<file path="src/rtl/serial_subtractor.sv">
// rtl/serial_subtractor.sv - bit-serial A - B - Bin, LSB first, start/done handshake.
// Optional signed-overflow output enabled by SERIAL_SUB_OVF_EN.
module serial_subtractor #(
  parameter int WIDTH = 4
) (
  input  logic             clk,
  input  logic             reset,
  input  logic             start,
  input  logic [WIDTH-1:0] A,
  input  logic [WIDTH-1:0] B,
  input  logic             Bin,
  output logic             busy,
  output logic             done,
  output logic [WIDTH-1:0] diff,
  output logic             Bout
`ifdef SERIAL_SUB_OVF_EN
  , output logic           ovf
`endif
);

  localparam int CW = (WIDTH > 2) ? $clog2(WIDTH) : 1;
  localparam logic [CW-1:0] LAST = CW'(WIDTH - 1);

  typedef enum logic [1:0] {S_IDLE, S_RUN, S_DONE} state_t;

  state_t           state_q;
  logic [WIDTH-1:0] a_q, b_q, res_q, diff_q;
  logic [CW-1:0]    cnt_q;
  logic             br_q, bout_q, busy_q, done_q;
`ifdef SERIAL_SUB_OVF_EN
  logic             ovf_q;
`endif

  logic             bit_d, br_d;
  logic [WIDTH-1:0] res_d;

  // Single full-subtractor cell on the current LSBs.
  always_comb begin
    bit_d = a_q[0] ^ b_q[0] ^ br_q;
    br_d  = (~a_q[0] & b_q[0]) | (~(a_q[0] ^ b_q[0]) & br_q);
    res_d = {bit_d, res_q[WIDTH-1:1]};
  end

  always_ff @(posedge clk) begin
    if (reset) begin
      state_q <= S_IDLE;
      a_q     <= '0;
      b_q     <= '0;
      res_q   <= '0;
      diff_q  <= '0;
      cnt_q   <= '0;
      br_q    <= 1'b0;
      bout_q  <= 1'b0;
      busy_q  <= 1'b0;
      done_q  <= 1'b0;
`ifdef SERIAL_SUB_OVF_EN
      ovf_q   <= 1'b0;
`endif
    end else begin
      case (state_q)
        S_RUN: begin
          res_q <= res_d;
          a_q   <= a_q >> 1;
          b_q   <= b_q >> 1;
          br_q  <= br_d;
          cnt_q <= cnt_q + 1'b1;
          if (cnt_q == LAST) begin
            diff_q  <= res_d;
            bout_q  <= br_d;
`ifdef SERIAL_SUB_OVF_EN
            // br_q is the borrow into the MSB on this final bit.
            ovf_q   <= br_q ^ br_d;
`endif
            busy_q  <= 1'b0;
            done_q  <= 1'b1;
            state_q <= S_DONE;
          end
        end
        default: begin
          done_q <= 1'b0;
          if (start) begin
            a_q     <= A;
            b_q     <= B;
            br_q    <= Bin;
            res_q   <= '0;
            cnt_q   <= '0;
            busy_q  <= 1'b1;
            state_q <= S_RUN;
          end else begin
            state_q <= S_IDLE;
          end
        end
      endcase
    end
  end

  assign busy = busy_q;
  assign done = done_q;
  assign diff = diff_q;
  assign Bout = bout_q;
`ifdef SERIAL_SUB_OVF_EN
  assign ovf  = ovf_q;
`endif

endmodule

</file>
<file path="config.mk">
export PLATFORM = ihp-sg13g2
export DESIGN_NAME = serial_subtractor
export DESIGN_NICKNAME = d
export VERILOG_FILES = /design/src/rtl/serial_subtractor.sv
export SDC_FILE = /design/constraint.sdc
export NUM_CORES = 1
export LEC_CHECK = 0
export BUFFER_PORTS_ARGS = -buffer_cell sg13g2_buf_2
export CAP_MARGIN = 10
export CORE_AREA = 20 20 83 86
export CTS_BUF_LIST = sg13g2_buf_8
export DETAILED_ROUTE_END_ITERATION = 7
export DIE_AREA = 0 0 103 106
export PLACE_DENSITY = 0.75
export SLEW_MARGIN = 10
export SYNTH_ARGS = -nofsm -noshare
export SYNTH_HDL_FRONTEND = slang
export SYNTH_SLANG_ARGS = --single-unit
</file>
<file path="constraint.sdc">
create_clock -name clk -period 1 [get_ports clk]
set_input_delay 0.1 -clock clk [delete_from_list [all_inputs] [get_ports clk]]
set_output_delay 0.1 -clock clk [all_outputs]
set_load 0.005 [all_outputs]
</file>
<file path="ihp-sg13g2_excerpts/config.mk">
# Excerpt of ihp-sg13g2/config.mk
# The design's config.mk overrides what is set with ?=.
export DONT_USE_CELLS += \
sg13g2_lgcp_1 \
sg13g2_sighold \
sg13g2_slgcp_1 \
sg13g2_dfrbp_2
export CORE_MARGIN ?= 17.5
export PLACE_DENSITY ?= 0.65
export MIN_ROUTING_LAYER    ?= Metal2
export MAX_ROUTING_LAYER    ?= Metal5
</file>
<file path="ihp-sg13g2_excerpts/tech.lef">
# Excerpt of ihp-sg13g2/lef/sg13g2_tech.lef
LAYER Metal2
  TYPE ROUTING ;
  DIRECTION VERTICAL ;
  PITCH 0.48 ;
  WIDTH 0.20 ;
END Metal2
LAYER Metal3
  TYPE ROUTING ;
  DIRECTION HORIZONTAL ;
  PITCH 0.42 ;
  WIDTH 0.20 ;
END Metal3
LAYER Metal4
  TYPE ROUTING ;
  DIRECTION VERTICAL ;
  PITCH 0.48 ;
  WIDTH 0.20 ;
END Metal4
LAYER Metal5
  TYPE ROUTING ;
  DIRECTION HORIZONTAL ;
  PITCH 0.42 ;
  WIDTH 0.20 ;
END Metal5
# Excerpt of ihp-sg13g2/lef/sg13g2_stdcell.lef
SITE CoreSite
  CLASS CORE ;
  SIZE 0.48 BY 3.78 ;
END CoreSite
</file>
<file path="ihp-sg13g2_excerpts/setRC.tcl">
# Excerpt of ihp-sg13g2/setRC.tcl
# kohm/um and pF/um, for estimates until the routed wires are extracted.
set_layer_rc -layer Metal2 -resistance 2.53519E-03 -capacitance 1.69121E-04
set_layer_rc -layer Metal3 -resistance 1.54329E-03 -capacitance 1.82832E-04
set_layer_rc -layer Metal4 -resistance 6.31424E-04 -capacitance 1.66454E-04
set_layer_rc -layer Metal5 -resistance 6.84051E-04 -capacitance 8.57431E-05
set_wire_rc -signal -resistance 2.07259E-03 -capacitance 1.73072E-04
set_wire_rc -clock -resistance 2.48603E-03 -capacitance 1.44812E-04
</file>
<file path="ihp-sg13g2_excerpts/cells.lib">
/* Excerpt of the cell library that the flow read, with its values unchanged. Cells: for some kinds
   of gate, the type with the most total area after synthesis (run 1). Some cells of the worst setup
   path after synthesis (run 1) are included. Delay tables are given for some arcs of that path.
   Where several tables fit an arc's edges, the slowest sets its delay; tables that set no delay on
   this path are left out. Other cells, attributes and tables are omitted. */
/* ihp-sg13g2/lib/sg13g2_stdcell_typ_1p20V_25C.lib */
library (sg13g2_stdcell_typ_1p20V_25C) {
  delay_model : table_lookup;
  capacitive_load_unit (1,pf);
  leakage_power_unit : "1pW";
  time_unit : "1ns";
  voltage_unit : "1V";
  input_threshold_pct_fall : 50;
  input_threshold_pct_rise : 50;
  nom_temperature : 25;
  nom_voltage : 1.2;
  output_threshold_pct_fall : 50;
  output_threshold_pct_rise : 50;
  slew_lower_threshold_pct_fall : 20;
  slew_lower_threshold_pct_rise : 20;
  slew_upper_threshold_pct_fall : 80;
  slew_upper_threshold_pct_rise : 80;
  operating_conditions (sg13g2_stdcell_typ_1p20V_25C) {
    process : 1;
    temperature : 25;
    voltage : 1.2;
  }
  lu_table_template (TIMING_DELAY_7x7ds1) {
    variable_1 : input_net_transition;
    variable_2 : total_output_net_capacitance;
  }
  cell (sg13g2_a21o_1) {
    area : 12.7008;
    pin (X) {
      direction : "output";
      function : "((A1*A2)+B1)";
      timing () {
        related_pin : "A1";
        timing_sense : positive_unate;
        timing_type : combinational;
        when : "!B1";
        cell_rise (TIMING_DELAY_7x7ds1) {
          index_1 ("0.0186, 0.0966, 0.174, 0.3294, 0.6408, 1.263, 2.5074");
          index_2 ("0.001, 0.0234, 0.039, 0.0648, 0.108, 0.18, 0.3");
          values ( \
            "0.0807687, 0.15146, 0.195473, 0.267231, 0.386899, 0.586296, 0.918436", \
            "0.116643, 0.187459, 0.231451, 0.303439, 0.423359, 0.623019, 0.954578", \
            "0.142067, 0.214006, 0.258032, 0.330026, 0.450148, 0.649615, 0.981533", \
            "0.179515, 0.252822, 0.297045, 0.368987, 0.488854, 0.688005, 1.02054", \
            "0.23237, 0.310828, 0.354629, 0.426105, 0.545922, 0.745166, 1.07728", \
            "0.304206, 0.395567, 0.439475, 0.510596, 0.629839, 0.829268, 1.1608", \
            "0.396364, 0.507762, 0.554141, 0.625639, 0.74573, 0.944857, 1.27636" \
          );
        }
      }
    }
    pin (A1) {
      direction : "input";
      capacitance : 0.00271758;
    }
    pin (A2) {
      direction : "input";
      capacitance : 0.00280734;
    }
    pin (B1) {
      direction : "input";
      capacitance : 0.00263163;
    }
  }
  cell (sg13g2_a21oi_1) {
    area : 9.072;
    cell_leakage_power : 114.477;
    pin (Y) {
      direction : "output";
      function : "!((A1*A2)+B1)";
    }
    pin (A1) {
      direction : "input";
      capacitance : 0.00301392;
    }
    pin (A2) {
      direction : "input";
      capacitance : 0.00304949;
    }
    pin (B1) {
      direction : "input";
      capacitance : 0.00287829;
    }
  }
  cell (sg13g2_dfrbpq_1) {
    area : 48.9888;
    cell_leakage_power : 510.516;
    pin (Q) {
      direction : "output";
      function : "IQ";
    }
    pin (CLK) {
      direction : "input";
      capacitance : 0.00276968;
    }
    pin (D) {
      direction : "input";
      capacitance : 0.00141962;
    }
    pin (RESET_B) {
      direction : "input";
      capacitance : 0.00508666;
    }
    ff (IQ,IQN) {
      clear : "RESET_B'";
      clocked_on : "CLK";
      next_state : "D";
    }
  }
  cell (sg13g2_mux2_1) {
    area : 18.144;
    cell_leakage_power : 246.339;
    pin (X) {
      direction : "output";
      function : "(!S*A0)+(S*A1)";
    }
    pin (A0) {
      direction : "input";
      capacitance : 0.00278055;
    }
    pin (A1) {
      direction : "input";
      capacitance : 0.00288461;
    }
    pin (S) {
      direction : "input";
      capacitance : 0.00505031;
    }
  }
  cell (sg13g2_nor2_1) {
    area : 7.2576;
    cell_leakage_power : 82.9235;
    pin (Y) {
      direction : "output";
      function : "!(A+B)";
    }
    pin (A) {
      direction : "input";
      capacitance : 0.00304068;
    }
    pin (B) {
      direction : "input";
      capacitance : 0.00291906;
    }
  }
  cell (sg13g2_nor2b_2) {
    area : 12.7008;
    pin (Y) {
      direction : "output";
      function : "!(A+!B_N)";
      timing () {
        related_pin : "B_N";
        timing_sense : positive_unate;
        timing_type : combinational;
        cell_rise (TIMING_DELAY_7x7ds1) {
          index_1 ("0.0186, 0.0966, 0.174, 0.3294, 0.6408, 1.263, 2.5074");
          index_2 ("0.001, 0.0468, 0.078, 0.1296, 0.216, 0.36, 0.6");
          values ( \
            "0.0785573, 0.213982, 0.30378, 0.452294, 0.700361, 1.11411, 1.80351", \
            "0.116584, 0.252127, 0.34221, 0.490906, 0.739416, 1.15316, 1.84362", \
            "0.14183, 0.278166, 0.368214, 0.51686, 0.765546, 1.17908, 1.86885", \
            "0.178896, 0.316831, 0.406917, 0.555457, 0.803968, 1.21797, 1.90772", \
            "0.230183, 0.372619, 0.462722, 0.611102, 0.859727, 1.27363, 1.96328", \
            "0.299348, 0.451771, 0.541562, 0.690273, 0.938432, 1.35275, 2.04218", \
            "0.39223, 0.563752, 0.653312, 0.801278, 1.05065, 1.46385, 2.15312" \
          );
        }
      }
    }
    pin (A) {
      direction : "input";
      capacitance : 0.00567165;
    }
    pin (B_N) {
      direction : "input";
      capacitance : 0.00268047;
    }
  }
}
</file>
=== Yosys cells after proc, flatten, opt, wreduce, memory -nomap -nowiden ===
Cells that the tools add are included.

* Flip-flop bits (word level): 24
* Input port bits: 12
* Output and inout port bits: 7
* Logic and storage cells: 45

* Add/subtract/negate cells: 1
* Eq/ne operators: 3
* Mux-type cells: 16
* Bitwise logic cells: 8
* Reduce and logical (&&, ||, !) cells: 5

{| class="wikitable"
|+ Operators with widths
! cell !! number
|-
| 3-bit two-way mux || 4
|-
| 2-bit two-way mux || 4
|-
| 4-bit two-way mux || 2
|-
| 1-bit two-way mux || 6
|-
| 2-bit AND reduction || 2
|-
| 2-bit OR reduction || 2
|-
| 1-bit NOT || 3
|-
| 2-bit by 1-bit adder with 2-bit output, second input constant || 1
|-
| 1-bit AND || 2
|-
| 2-bit by 1-bit equality test with 1-bit output, second input constant || 1
|-
| 2-bit equality test, second input constant || 1
|-
| 2-bit != test, second input constant || 1
|-
| 2-bit nonzero test || 1
|-
| 1-bit XOR || 2
|-
| 1-bit OR || 1
|}

=== Longest topological paths before layout ===
Gate-level depths: netlist (run 1).

* Word-level depth: 5
* Depth in mapped cells: 7
* Mapped depth without buffers: 5

=== Worst setup path before layout (run 1) ===
Ideal clock, no wire load.

* Path type: reg-to-reg
* Start: reg state_q[0]
* End: reg diff_q[3] (netlist: diff[3])
* Setup time: 0.117 ns
* Arrival: 0.684 ns
* Required time: 0.883 ns
* Path slack: 0.199 ns
* Stages on the path, launching flop included: 8
* Path buffers: 2
* Clock period less this slack: 0.801 ns
* Cell sequence: dfrbpq_1 -> nor2b_2 -> buf_8 -> nand2_2 -> or2_1 -> buf_4 -> inv_4 -> a21o_1

* Cells in the longest elaborated chain, start to end: 2

{| class="wikitable"
|+ RTL lines
! element !! line !! RTL
|-
| start: declaration || 26 || <nowiki>state_t state_q;</nowiki>
|-
| start signal: assignment || 46 || <nowiki>state_q <= S_IDLE;</nowiki>
|-
| start signal: assignment || 76 || <nowiki>state_q <= S_DONE;</nowiki>
|-
| start signal: assignment || 88 || <nowiki>state_q <= S_RUN;</nowiki>
|-
| 2-bit by 1-bit equality test with 1-bit output || 60 || <nowiki>case (state_q)</nowiki>
|-
| 2-bit AND reduction (no source line) || n/a ||
|-
| end signal: assignment || 68 || <nowiki>diff_q <= res_d;</nowiki>
|-
| end: declaration || 27 || <nowiki>logic [WIDTH-1:0] a_q, b_q, res_q, diff_q;</nowiki>
|}

Every way passes these cells.
A chain may end at the register's enable or synchronous reset.

=== Worst setup path after layout (run 1) ===
* Start: reg state_q[0]
* End: reg diff_q[1] (netlist: diff[1])

Same word-level chain as after synthesis.

=== Use of the excerpt's cells after synthesis (run 1) ===
{| class="wikitable"
|+ Cells by type
! library cell !! number !! total area (sq um)
|-
| dfrbpq_1 || 23 || 1126.7
|-
| nor2_1 || 21 || 152.4
|-
| mux2_1 || 7 || 127.0
|-
| a21oi_1 || 8 || 72.6
|-
| a21o_1 || 1 || 12.7
|-
| nor2b_2 || 1 || 12.7
|-
| types not in the excerpt (17) || 52 || 477.1
|-
| all cells || 113 || 1981.3
|}

=== Cell delays on the worst setup path before layout (run 1) ===
Ideal clock, no wire load.

* Path type: reg-to-reg
* Clock arrival at the launching flip-flop: 0.0000 ns

{| class="wikitable"
|+ Arcs
! library cell !! arc !! edge in and out !! input slew (ns) !! load capacitance (pF) !! arc delay (ns) !! output arrival (ns)
|-
| dfrbpq_1 || CLK to Q || rise to rise || 0.0000 || 0.0059 || 0.1615 || 0.1615
|-
| nor2b_2 || B_N to Y || rise to rise || 0.0358 || 0.0087 || 0.1098 || 0.2713
|-
| buf_8 || A to X || rise to rise || 0.0561 || 0.0295 || 0.0853 || 0.3566
|-
| nand2_2 || A to Y || rise to fall || 0.0298 || 0.0052 || 0.0402 || 0.3967
|-
| or2_1 || B to X || fall to fall || 0.0310 || 0.0036 || 0.0985 || 0.4952
|-
| buf_4 || A to X || fall to fall || 0.0301 || 0.0269 || 0.0859 || 0.5811
|-
| inv_4 || A to Y || fall to rise || 0.0355 || 0.0041 || 0.0223 || 0.6034
|-
| a21o_1 || A1 to X || rise to rise || 0.0152 || 0.0014 || 0.0805 || 0.6839
|}

* Arrival: 0.6839 ns
* Required time: 0.8833 ns
* Path slack: 0.1994 ns

==> results of run 1 <==
## stage by stage
stage	instances	power, mW
after floorplan	135	1.42
after global placement	155	1.46
after detailed placement	155	1.46
after CTS	161	2.05
after global routing	161	2.11
final	161	2.04
## sequential cells by signal, summed over array words and instances, names as in the netlist
register	cells
diff	4
done	1
br_q	1
cnt_q	2
state_q	2
busy	1
Bout	1
a_q	4
b_q	4
res_q	3
## worst max-delay path, stage by stage, from the launching register on
cell	delay, ns
dfrbpq_1	0.18
nor2b_2	0.19
nand2_2	0.08
or2_1	0.20
o21ai_1	0.12
## power breakdown
part / switching, mW / total [mW] / internal, mW
clock: 0.211 / 0.582 / 0.371
combinational: 0.0781 / 0.145 / 0.0671
sequential: 0.0164 / 1.31 / 1.29
## cell families after synthesis
logic type / synth area share
AOI/OAI and AO/OA: 0.0806
buffers and inverters: 0.0604
other: 0.00366
DFF: 0.569
xor gates and xnor gates: 0.0147
and+or+nand+nor: 0.208
muxes: 0.0641
## layout by cell type, fill, tap and decap left out, types with 2 or more instances in the layout
master / instances
nand2_1: 5
nand2b_1: 5
nor2b_1: 3
buf_8: 5
tiehi: 23
a21oi_1: 8
nor3_1: 11
nor2_1: 21
buf_2: 19
inv_1: 5
buf_1: 9
and2_1: 2
dfrbpq_1: 23
xnor2_1: 2
mux2_1: 7
o21ai_1: 7
## layout make-up
| type | instances | area share |
|---|---|---|
| Clock buffer | 5 | 0.0488 |
| Timing Repair Buffer | 28 | 0.0984 |
| Tie cell | 23 | 0.0691 |
| Sequential cell | 23 | 0.467 |
| Clock inverter | 1 | 0.00225 |
| Inverter | 5 | 0.0135 |
| Multi-Input combinational cell | 76 | 0.301 |
## layer usage
metal	GRT usage	routed length, µm
Metal2	0.139	2040
Metal3	0.0642	1260
Metal4	0	13
Metal5	0	0
## final timing paths
kind,from,to
worst min-delay path,reset,res_q[1]
worst min register to register,diff[0],diff[0]
worst max register to register,state_q[0],diff[1]
worst max-delay path,state_q[0],diff[1]
==> results.md, run 1 <==
* Status: finished, final reports clean
* Routability cong. at 0.472
* CP endpoint kind: register
* Post-synthesis cell area at approximately 2000 µm²
* Synth Area per Inst at between 15 and 20 µm²
* Startpoint type of the worst setup path: register
* Post-synthesis sequential area ratio at 0.569
* Global Route Usage Sum at 0.0479
* Max-fanout violation count at 0
* Dpl ws at 0.111 ns
* Final worst setup slack at between 0.1 and 0.15 ns
* Total CTS buffers at 5
* Final Cell Area at 2410 µm²
* Vias in the first global route at roughly 890
* DRT iter0 DRCs at 69
* FF+latch area at ~1100 µm²
* Die area at 10900 µm²
* Worst min-delay path class: in2reg
* Sink Count at 23
* Most used DFF post-synth: dfrbpq_1
* Longest Clk Path Bufs at 2
* Clock root buffer: buf_8
* Worst Clk Skew at around 0.0012 ns
* WS Path Type: reg2reg
* Synth top area cells: dfrbpq_1 (57%), nor2_1 (7.7%), mux2_1 (6.4%)
* Routed via count at 824
* RSZ-0062 raised after global routing: false
* Number of max-cap violations at 0
* Fill count at between 150 and 200
* Detailed Routing Iterations Pass 1 at 4
* WL per Instance at approximately 20 µm
* Slew Limit Fails at 0
* Residual DRC at 0
* CTS tree: done
* Setup_tns at 0 ns
* # rows at 16
* Cell Pwr Density at ~840 nW/µm²
* Fin nets at 174
* Mapped Cells at approximately 110
* Initial Util at 0.525
* Gr ovfl total at 0
* HPWL after DPL at approximately 2700 µm
* IO Pins at 19
* Largest area contributor in the netlist: dfrbpq_1
* Post-route ant nets at 0
* Antenna Cells at 0
* CTS-repair resized insts at 0
* Post-synth cell types at 23
* Crit path max fanout at 8
* Reg2Reg Depth at 4
* Final setup viols at 0
* Share of post-route cells with drive strength above 1 at 0.168
* # Post-CTS Setup Buffers at 0
* Largest net degree at the start of global routing at 9
* Relative slew slack at 0.936
* Core ar. at ~3800 µm²
* Hold Buf Count CTS at 0
* Yosys warns at 1
* Final Util at 0.640
* Count leader, synth: dfrbpq_1
* Maximum VDD drop at between 10000 and 15000 µV
* Post-DP Area at between 2000 and 2500 µm²
* Critical path required time at 1.01 ns
* Die width at 103 µm
* Final Cycle Share at 0.894
* Fin Hold WS at around 0.11 ns
* Synth cell count leaders: dfrbpq_1 (23), nor2_1 (21), nor3_1 (11)
* Via density at approximately 5
* Worst Tran Pin Value at around 0.16 ns
* Tap cells at 0
* Leak pwr at about 96 nW
* Synth-to-Final Area Change at 21.9%
* PortBufs at 18
* Routed wire length at about 3300 µm
* Yosys top cell area share at 0.569
* Die span in y at ~110 µm
* Hold Path Depth at 2
* Final Hold Viols at 0
* H-tree Lvls at 2
* Minimum clock period at about 0.89 ns
* Footprint of the multi-input gates at slightly above 700 µm²
* Synth Register Bits at 23
* First-pass GRT wire length at ~5600 µm
* CTS clk-pin slew, worst paths at 0.03 ns
* Max Clk Rate at 1120 MHz
* Worst EP arrival at approximately 0.90 ns
* FF-to-FF setup slack at between 0.1 and 0.15 ns
* Initial antenna violation count at 0
* Clock latency on the worst-skew pair at around 0.14 ns
Note: power is estimated with default switching activity, not from simulation.
==> inputs of run 2 (changes only) <==
--- a/config.mk
+++ b/config.mk
@@ -12,6 +12,7 @@
 export DETAILED_ROUTE_END_ITERATION = 7
 export DIE_AREA = 0 0 103 106
 export PLACE_DENSITY = 0.75
+export REMOVE_ABC_BUFFERS = 1
 export SLEW_MARGIN = 10
 export SYNTH_ARGS = -nofsm -noshare
 export SYNTH_HDL_FRONTEND = slang
==> constraint.sdc (replaced) <==
create_clock -name clk -period 1 [get_ports clk]
set_input_delay 0.2 -clock clk [delete_from_list [all_inputs] [get_ports clk]]
set_output_delay 0.2 -clock clk [all_outputs]
set_load 0.005 [all_outputs]
==> results.md, run 2 (synthesis gave the netlist of run 1 again) <==
* Share of post-route cells with drive strength above 1 at 0.182 (was 0.168)
* Final Hold Viols at 0 (unchanged)
* Crit path max fanout at 7 (was 8)
* Worst R2R End: b_q[1] (was diff[1])
* Fill count at 202 (was 196)
* Detailed Routing Iterations Pass 1 at 2 (was 4)
* IO Pins at 19 (unchanged)
* Residual DRC at 0 (unchanged)
* RSZ-0062 raised after global routing: false (unchanged)
* DRT iter0 DRCs at 20 (was 69)
* Die width at 103 µm (unchanged)
* Total CTS buffers at 5 (unchanged)
* Final setup viols at 0 (unchanged)
* Antenna Cells at 0 (unchanged)
* Final Cycle Share at 0.881 (was 0.894)
* Worst Clk Skew at 0.00172 ns (was 0.00122 ns)
* H-tree Lvls at 2 (unchanged)
* CP endpoint kind: register (unchanged)
* Final Power at 2.04 mW (about the same)
* Vias in the first global route at 846 (was 893)
* Number of max-cap violations at 0 (unchanged)
* Routability cong. at 0.488 (was 0.472)
* Largest net degree at the start of global routing at 9 (unchanged)
* Final Util at 0.638 (was 0.640)
* CTS clk-pin slew, worst paths at 0.03 ns (about the same)
* First-pass GRT wire length at 5050 µm (was 5560 µm)
* Longest Clk Path Bufs at 2 (unchanged)
* Via density at 4.86 (was 5.12)
* Gr ovfl total at 0 (unchanged)
* Routed via count at 772 (was 824)
* Worst min-delay path class: in2reg (unchanged)
* Tap cells at 0 (unchanged)
* Die span in y at 106 µm (unchanged)
* Worst EP arrival at 0.89 ns (was 0.90 ns)
* WS Path Type: reg2reg (unchanged)
* Worst Tran Pin Value at 0.231 ns (was 0.160 ns)
* CTS tree: done (unchanged)
* HPWL after DPL at 2460 µm (was 2680 µm)
* Status: finished, final reports clean (unchanged)
* Leak pwr at 96.1 nW (was 96.4 nW)
* Hold Buf Count CTS at 0 (unchanged)
* Hold endpoint: res_q[2] (was res_q[1])
* Global Route Usage Sum at 0.0434 (was 0.0479)
* Launch point of the worst reg-to-reg path: state_q[0] (unchanged)
* Maximum VDD drop at 4930 µV (was 13100 µV)
* Initial antenna violation count at 0 (unchanged)
* Metal3 WL at 1200 µm (was 1260 µm)
* Relative slew slack at 0.908 (was 0.936)
* Core ar. at 3770 µm² (unchanged)
* FF-to-FF setup slack at 0.12 ns (was 0.11 ns)
* Routed wire length at 3000 µm (was 3310 µm)
* Post-route ant nets at 0 (unchanged)
* Max-fanout violation count at 0 (unchanged)
* Reg2Reg Depth at 5 (was 4)
* Initial Util at 0.525 (unchanged)
* Die area at 10900 µm² (unchanged)
* Cell Pwr Density at 846 nW/µm² (was 844 nW/µm²)
* Hold Path Depth at 2 (unchanged)
* Metal4 routed WL at 37 µm (was 13 µm)
* Slew Limit Fails at 0 (unchanged)
* Hold_sp: reset (unchanged)
* Max Clk Rate at 1140 MHz (was 1120 MHz)
* Clock root buffer: buf_8 (unchanged)
* # rows at 16 (unchanged)
* WL per Instance at 18.9 µm (was 20.6 µm)
* DRT Metal2 WL at 1760 µm (was 2040 µm)
* PortBufs at 18 (unchanged)
* Setup_tns at 0 ns (unchanged)
* Critical path required time at 1.01 ns (about the same)
* Clock latency on the worst-skew pair at 0.14 ns (about the same)
* Synth-to-Final Area Change at 21.6% (was 21.9%)
* Fin nets at 172 (was 174)
* Most frequent cells in the layout: dfrbpq_1 (23), tiehi (23), nor2_1 (21), buf_2 (20), nor3_1 (11) (was dfrbpq_1 (23), tiehi (23), nor2_1 (21), buf_2 (19), nor3_1 (11))
* Minimum clock period at 0.881 ns (was 0.894 ns)
* Sink Count at 23 (unchanged)
* Startpoint type of the worst setup path: register (unchanged)
run 2: worst max-delay path by stage:
stage               startpoint  endpoint  slack (ns)  cells past startpoint
floorplan           state_q[0]   diff[3]        0.08                      4
global placement    state_q[0]    b_q[1]        0.09                      5
detailed placement  state_q[0]    b_q[1]        0.03                      5
CTS                 state_q[0]    b_q[1]        0.02                      5
global route        state_q[0]    a_q[1]        0.02                      5
finish              state_q[0]    b_q[1]        0.12                      5
run 2: routing by layer:
layer | vias to the layer above | part of all wire | track usage
Metal1 | 459 | - | -
Metal2 | 306 | 0.59 | 0.120
Metal3 | 7 | 0.40 | 0.0622
Metal4 | 0 | 0.012 | 0
Metal5 | - | 0 | 0
run 2: worst max-delay path, cell delays in order, from the launching register on:
cell,delay (ns)
dfrbpq_1,0.18
nor2b_2,0.17
buf_2,0.15
buf_2,0.12
nor2_1,0.05
nor3_1,0.08
run 2: metrics by stage:
step                      instances  area [µm²]  worst slack [ns]  hold WS, ns
after floorplan                 127        2050            0.0799        0.256
after global placement          153        2280            0.0938        0.275
after detailed placement        153        2280            0.0290        0.282
after CTS                       159        2410            0.0162        0.218
after global routing            159        2410            0.0238        0.225
final                           159        2410             0.119        0.223
run 2: timing repair:
action | in CTS | in global routing
setup buffers | 0 | 0
setup endpoints to repair | 0 | 6
resized for setup | 0 | 2
run 2: area by class of cell:
| cell class | count | area [µm²] | area share |
|---|---|---|---|
| inverters | 5 | 32.7 | 0.0136 |
| clock inverters | 1 | 5.44 | 0.00226 |
| clock buffers | 5 | 118 | 0.0489 |
| repair buffers | 26 | 232 | 0.0964 |
| tie cells | 23 | 167 | 0.0693 |
| flip-flops and latches | 23 | 1130 | 0.468 |
| multi-input cells | 76 | 728 | 0.302 |
run 2: power by group:
group	internal, mW	switching [mW]
logic	0.0679	0.0755
clock network	0.371	0.215
registers	1.29	0.0152
==> inputs of run 3 (changes only) <==
==> constraint.sdc (replaced) <==
create_clock -name clk -period 1.1 [get_ports clk]
set_input_delay 0.22 -clock clk [delete_from_list [all_inputs] [get_ports clk]]
set_output_delay 0.22 -clock clk [all_outputs]
set_load 0.005 [all_outputs]
==> results.md, run 3 (synthesis gave the netlist of run 1 again) <==
* Final Hold Viols at 0 (unchanged)
* Die area at 10900 µm² (unchanged)
* Critical path required time at 1.11 ns (was 1.01 ns)
* Antenna Cells at 0 (unchanged)
* Vias in the first global route at 908 (was 846)
* Tap cells at 0 (unchanged)
* Fill count at 204 (was 202)
* Global Route Usage Sum at 0.0465 (was 0.0434)
* CTS tree: done (unchanged)
* Relative slew slack at 0.910 (was 0.908)
* Residual DRC at 0 (unchanged)
* Setup_tns at 0 ns (unchanged)
* IO Pins at 19 (unchanged)
* Routability cong. at 0.487 (was 0.488)
* Die width at 103 µm (unchanged)
* Initial antenna violation count at 0 (unchanged)
* Final setup viols at 0 (unchanged)
* Max Clk Rate at 1150 MHz (was 1140 MHz)
* Clock root buffer: buf_8 (unchanged)
* Dpl ws at 0.235 ns (was 0.0290 ns)
* Crit path max fanout at 6 (was 7)
* HPWL after DPL at 2610 µm (was 2460 µm)
* Initial Util at 0.525 (unchanged)
* Share of post-route cells with drive strength above 1 at 0.169 (was 0.182)
* Fin Hold WS at 0.268 ns (was 0.223 ns)
* Gr ovfl total at 0 (unchanged)
* Fin nets at 173 (was 172)
* Startpoint type of the worst setup path: register (unchanged)
* Final Cycle Share at 0.788 (was 0.881)
* Clock latency on the worst-skew pair at 0.14 ns (about the same)
* CTS clk-pin slew, worst paths at 0.03 ns (about the same)
* Total CTS buffers at 5 (unchanged)
* Core ar. at 3770 µm² (unchanged)
* Detailed Routing Iterations Pass 1 at 4 (was 2)
* Maximum VDD drop at 17200 µV (was 4930 µV)
* Hold Buf Count CTS at 0 (unchanged)
* # Post-CTS Setup Buffers at 0 (unchanged)
* Number of max-cap violations at 0 (unchanged)
* WL per Instance at 20.6 µm (was 18.9 µm)
* CTS-repair resized insts at 0 (unchanged)
* CP endpoint kind: register (unchanged)
* Largest net degree at the start of global routing at 9 (unchanged)
* RSZ-0062 raised after global routing: false (unchanged)
* Cell Pwr Density at 772 nW/µm² (was 846 nW/µm²)
* Longest Clk Path Bufs at 2 (unchanged)
* Via density at 5.09 (was 4.86)
* # rows at 16 (unchanged)
* Post-route ant nets at 0 (unchanged)
* First-pass GRT wire length at 5440 µm (was 5050 µm)
* PortBufs at 18 (unchanged)
* Synth-to-Final Area Change at 21.5% (was 21.6%)
* Worst EP arrival at 0.87 ns (was 0.89 ns)
* Worst Clk Skew at 0.00200 ns (was 0.00172 ns)
* WS Path Type: reg2reg (unchanged)
* Sink Count at 23 (unchanged)
* Minimum clock period at 0.867 ns (was 0.881 ns)
* Final worst setup slack at 0.233 ns (was 0.119 ns)
* DRT iter0 DRCs at 49 (was 20)
* Die span in y at 106 µm (unchanged)
* H-tree Lvls at 2 (unchanged)
* Leak pwr at 95.5 nW (was 96.1 nW)
* Most frequent cells in the layout: dfrbpq_1 (23), tiehi (23), nor2_1 (21), buf_2 (19), nor3_1 (11) (was dfrbpq_1 (23), tiehi (23), nor2_1 (21), buf_2 (20), nor3_1 (11))
* Final Util at 0.638 (about the same)
* Status: finished, final reports clean (unchanged)
* Max-fanout violation count at 0 (unchanged)
* Routed wire length at 3300 µm (was 3000 µm)
* Routed via count at 815 (was 772)
* Slew Limit Fails at 0 (unchanged)
* Worst min-delay path class: in2reg (unchanged)
* Worst Tran Pin Value at 0.226 ns (was 0.231 ns)
run 3: cell count changes in the layout (fill, tap and decap cells not counted):
| cell | previous run | this run |
|---|---|---|
| buf_2 | 20 | 19 |
| buf_4 | 1 | 0 |
| buf_1 | 5 | 8 |
run 3: worst paths after layout:
check / cells past startpoint / slack [ns] / end / start
min: 3 / 0.27 / b_q[3] / B[3]
min reg2reg: 2 / 0.28 / diff[2] / diff[2]
max: 4 / 0.23 / Bout / state_q[0]
max reg2reg: 4 / 0.23 / Bout / state_q[0]
run 3: routing by layer:
metal | up-vias | routed length (µm) | global-route usage
Metal3 | 10 | 1310 | 0.0665
Metal5 | - | 0 | 0
Metal1 | 459 | - | -
Metal2 | 346 | 1940 | 0.128
Metal4 | 0 | 52 | 0.00138
run 3: power by group:
group          total (mW)  internal (mW)  switching, mW
combinational       0.132         0.0603         0.0713
clock               0.535          0.338          0.198
sequential           1.19           1.18         0.0144
run 3: critical path, cell delays in order (launching register included):
cell and delay, ns:
dfrbpq_1 0.18, nor2b_2 0.17, nand2_2 0.07, or2_1 0.20, o21ai_1 0.12
run 3: area by class of cell:
| class | instances | area, µm² | share of cell area |
|---|---|---|---|
| inverters | 5 | 32.7 | 0.0136 |
| tie cells | 23 | 167 | 0.0693 |
| clock buffers | 5 | 118 | 0.0490 |
| repair buffers | 27 | 230 | 0.0957 |
| clock inverters | 1 | 5.44 | 0.00226 |
| flip-flops and latches | 23 | 1130 | 0.468 |
| multi-input cells | 76 | 728 | 0.302 |
run 3: stage by stage:
step                power [mW]  instance area [µm²]  std cells
finish                    1.86                 2410        160
global placement          1.32                 2280        154
global route              1.93                 2410        160
floorplan                 1.28                 2050        127
detailed placement        1.33                 2280        154
CTS                       1.87                 2410        160
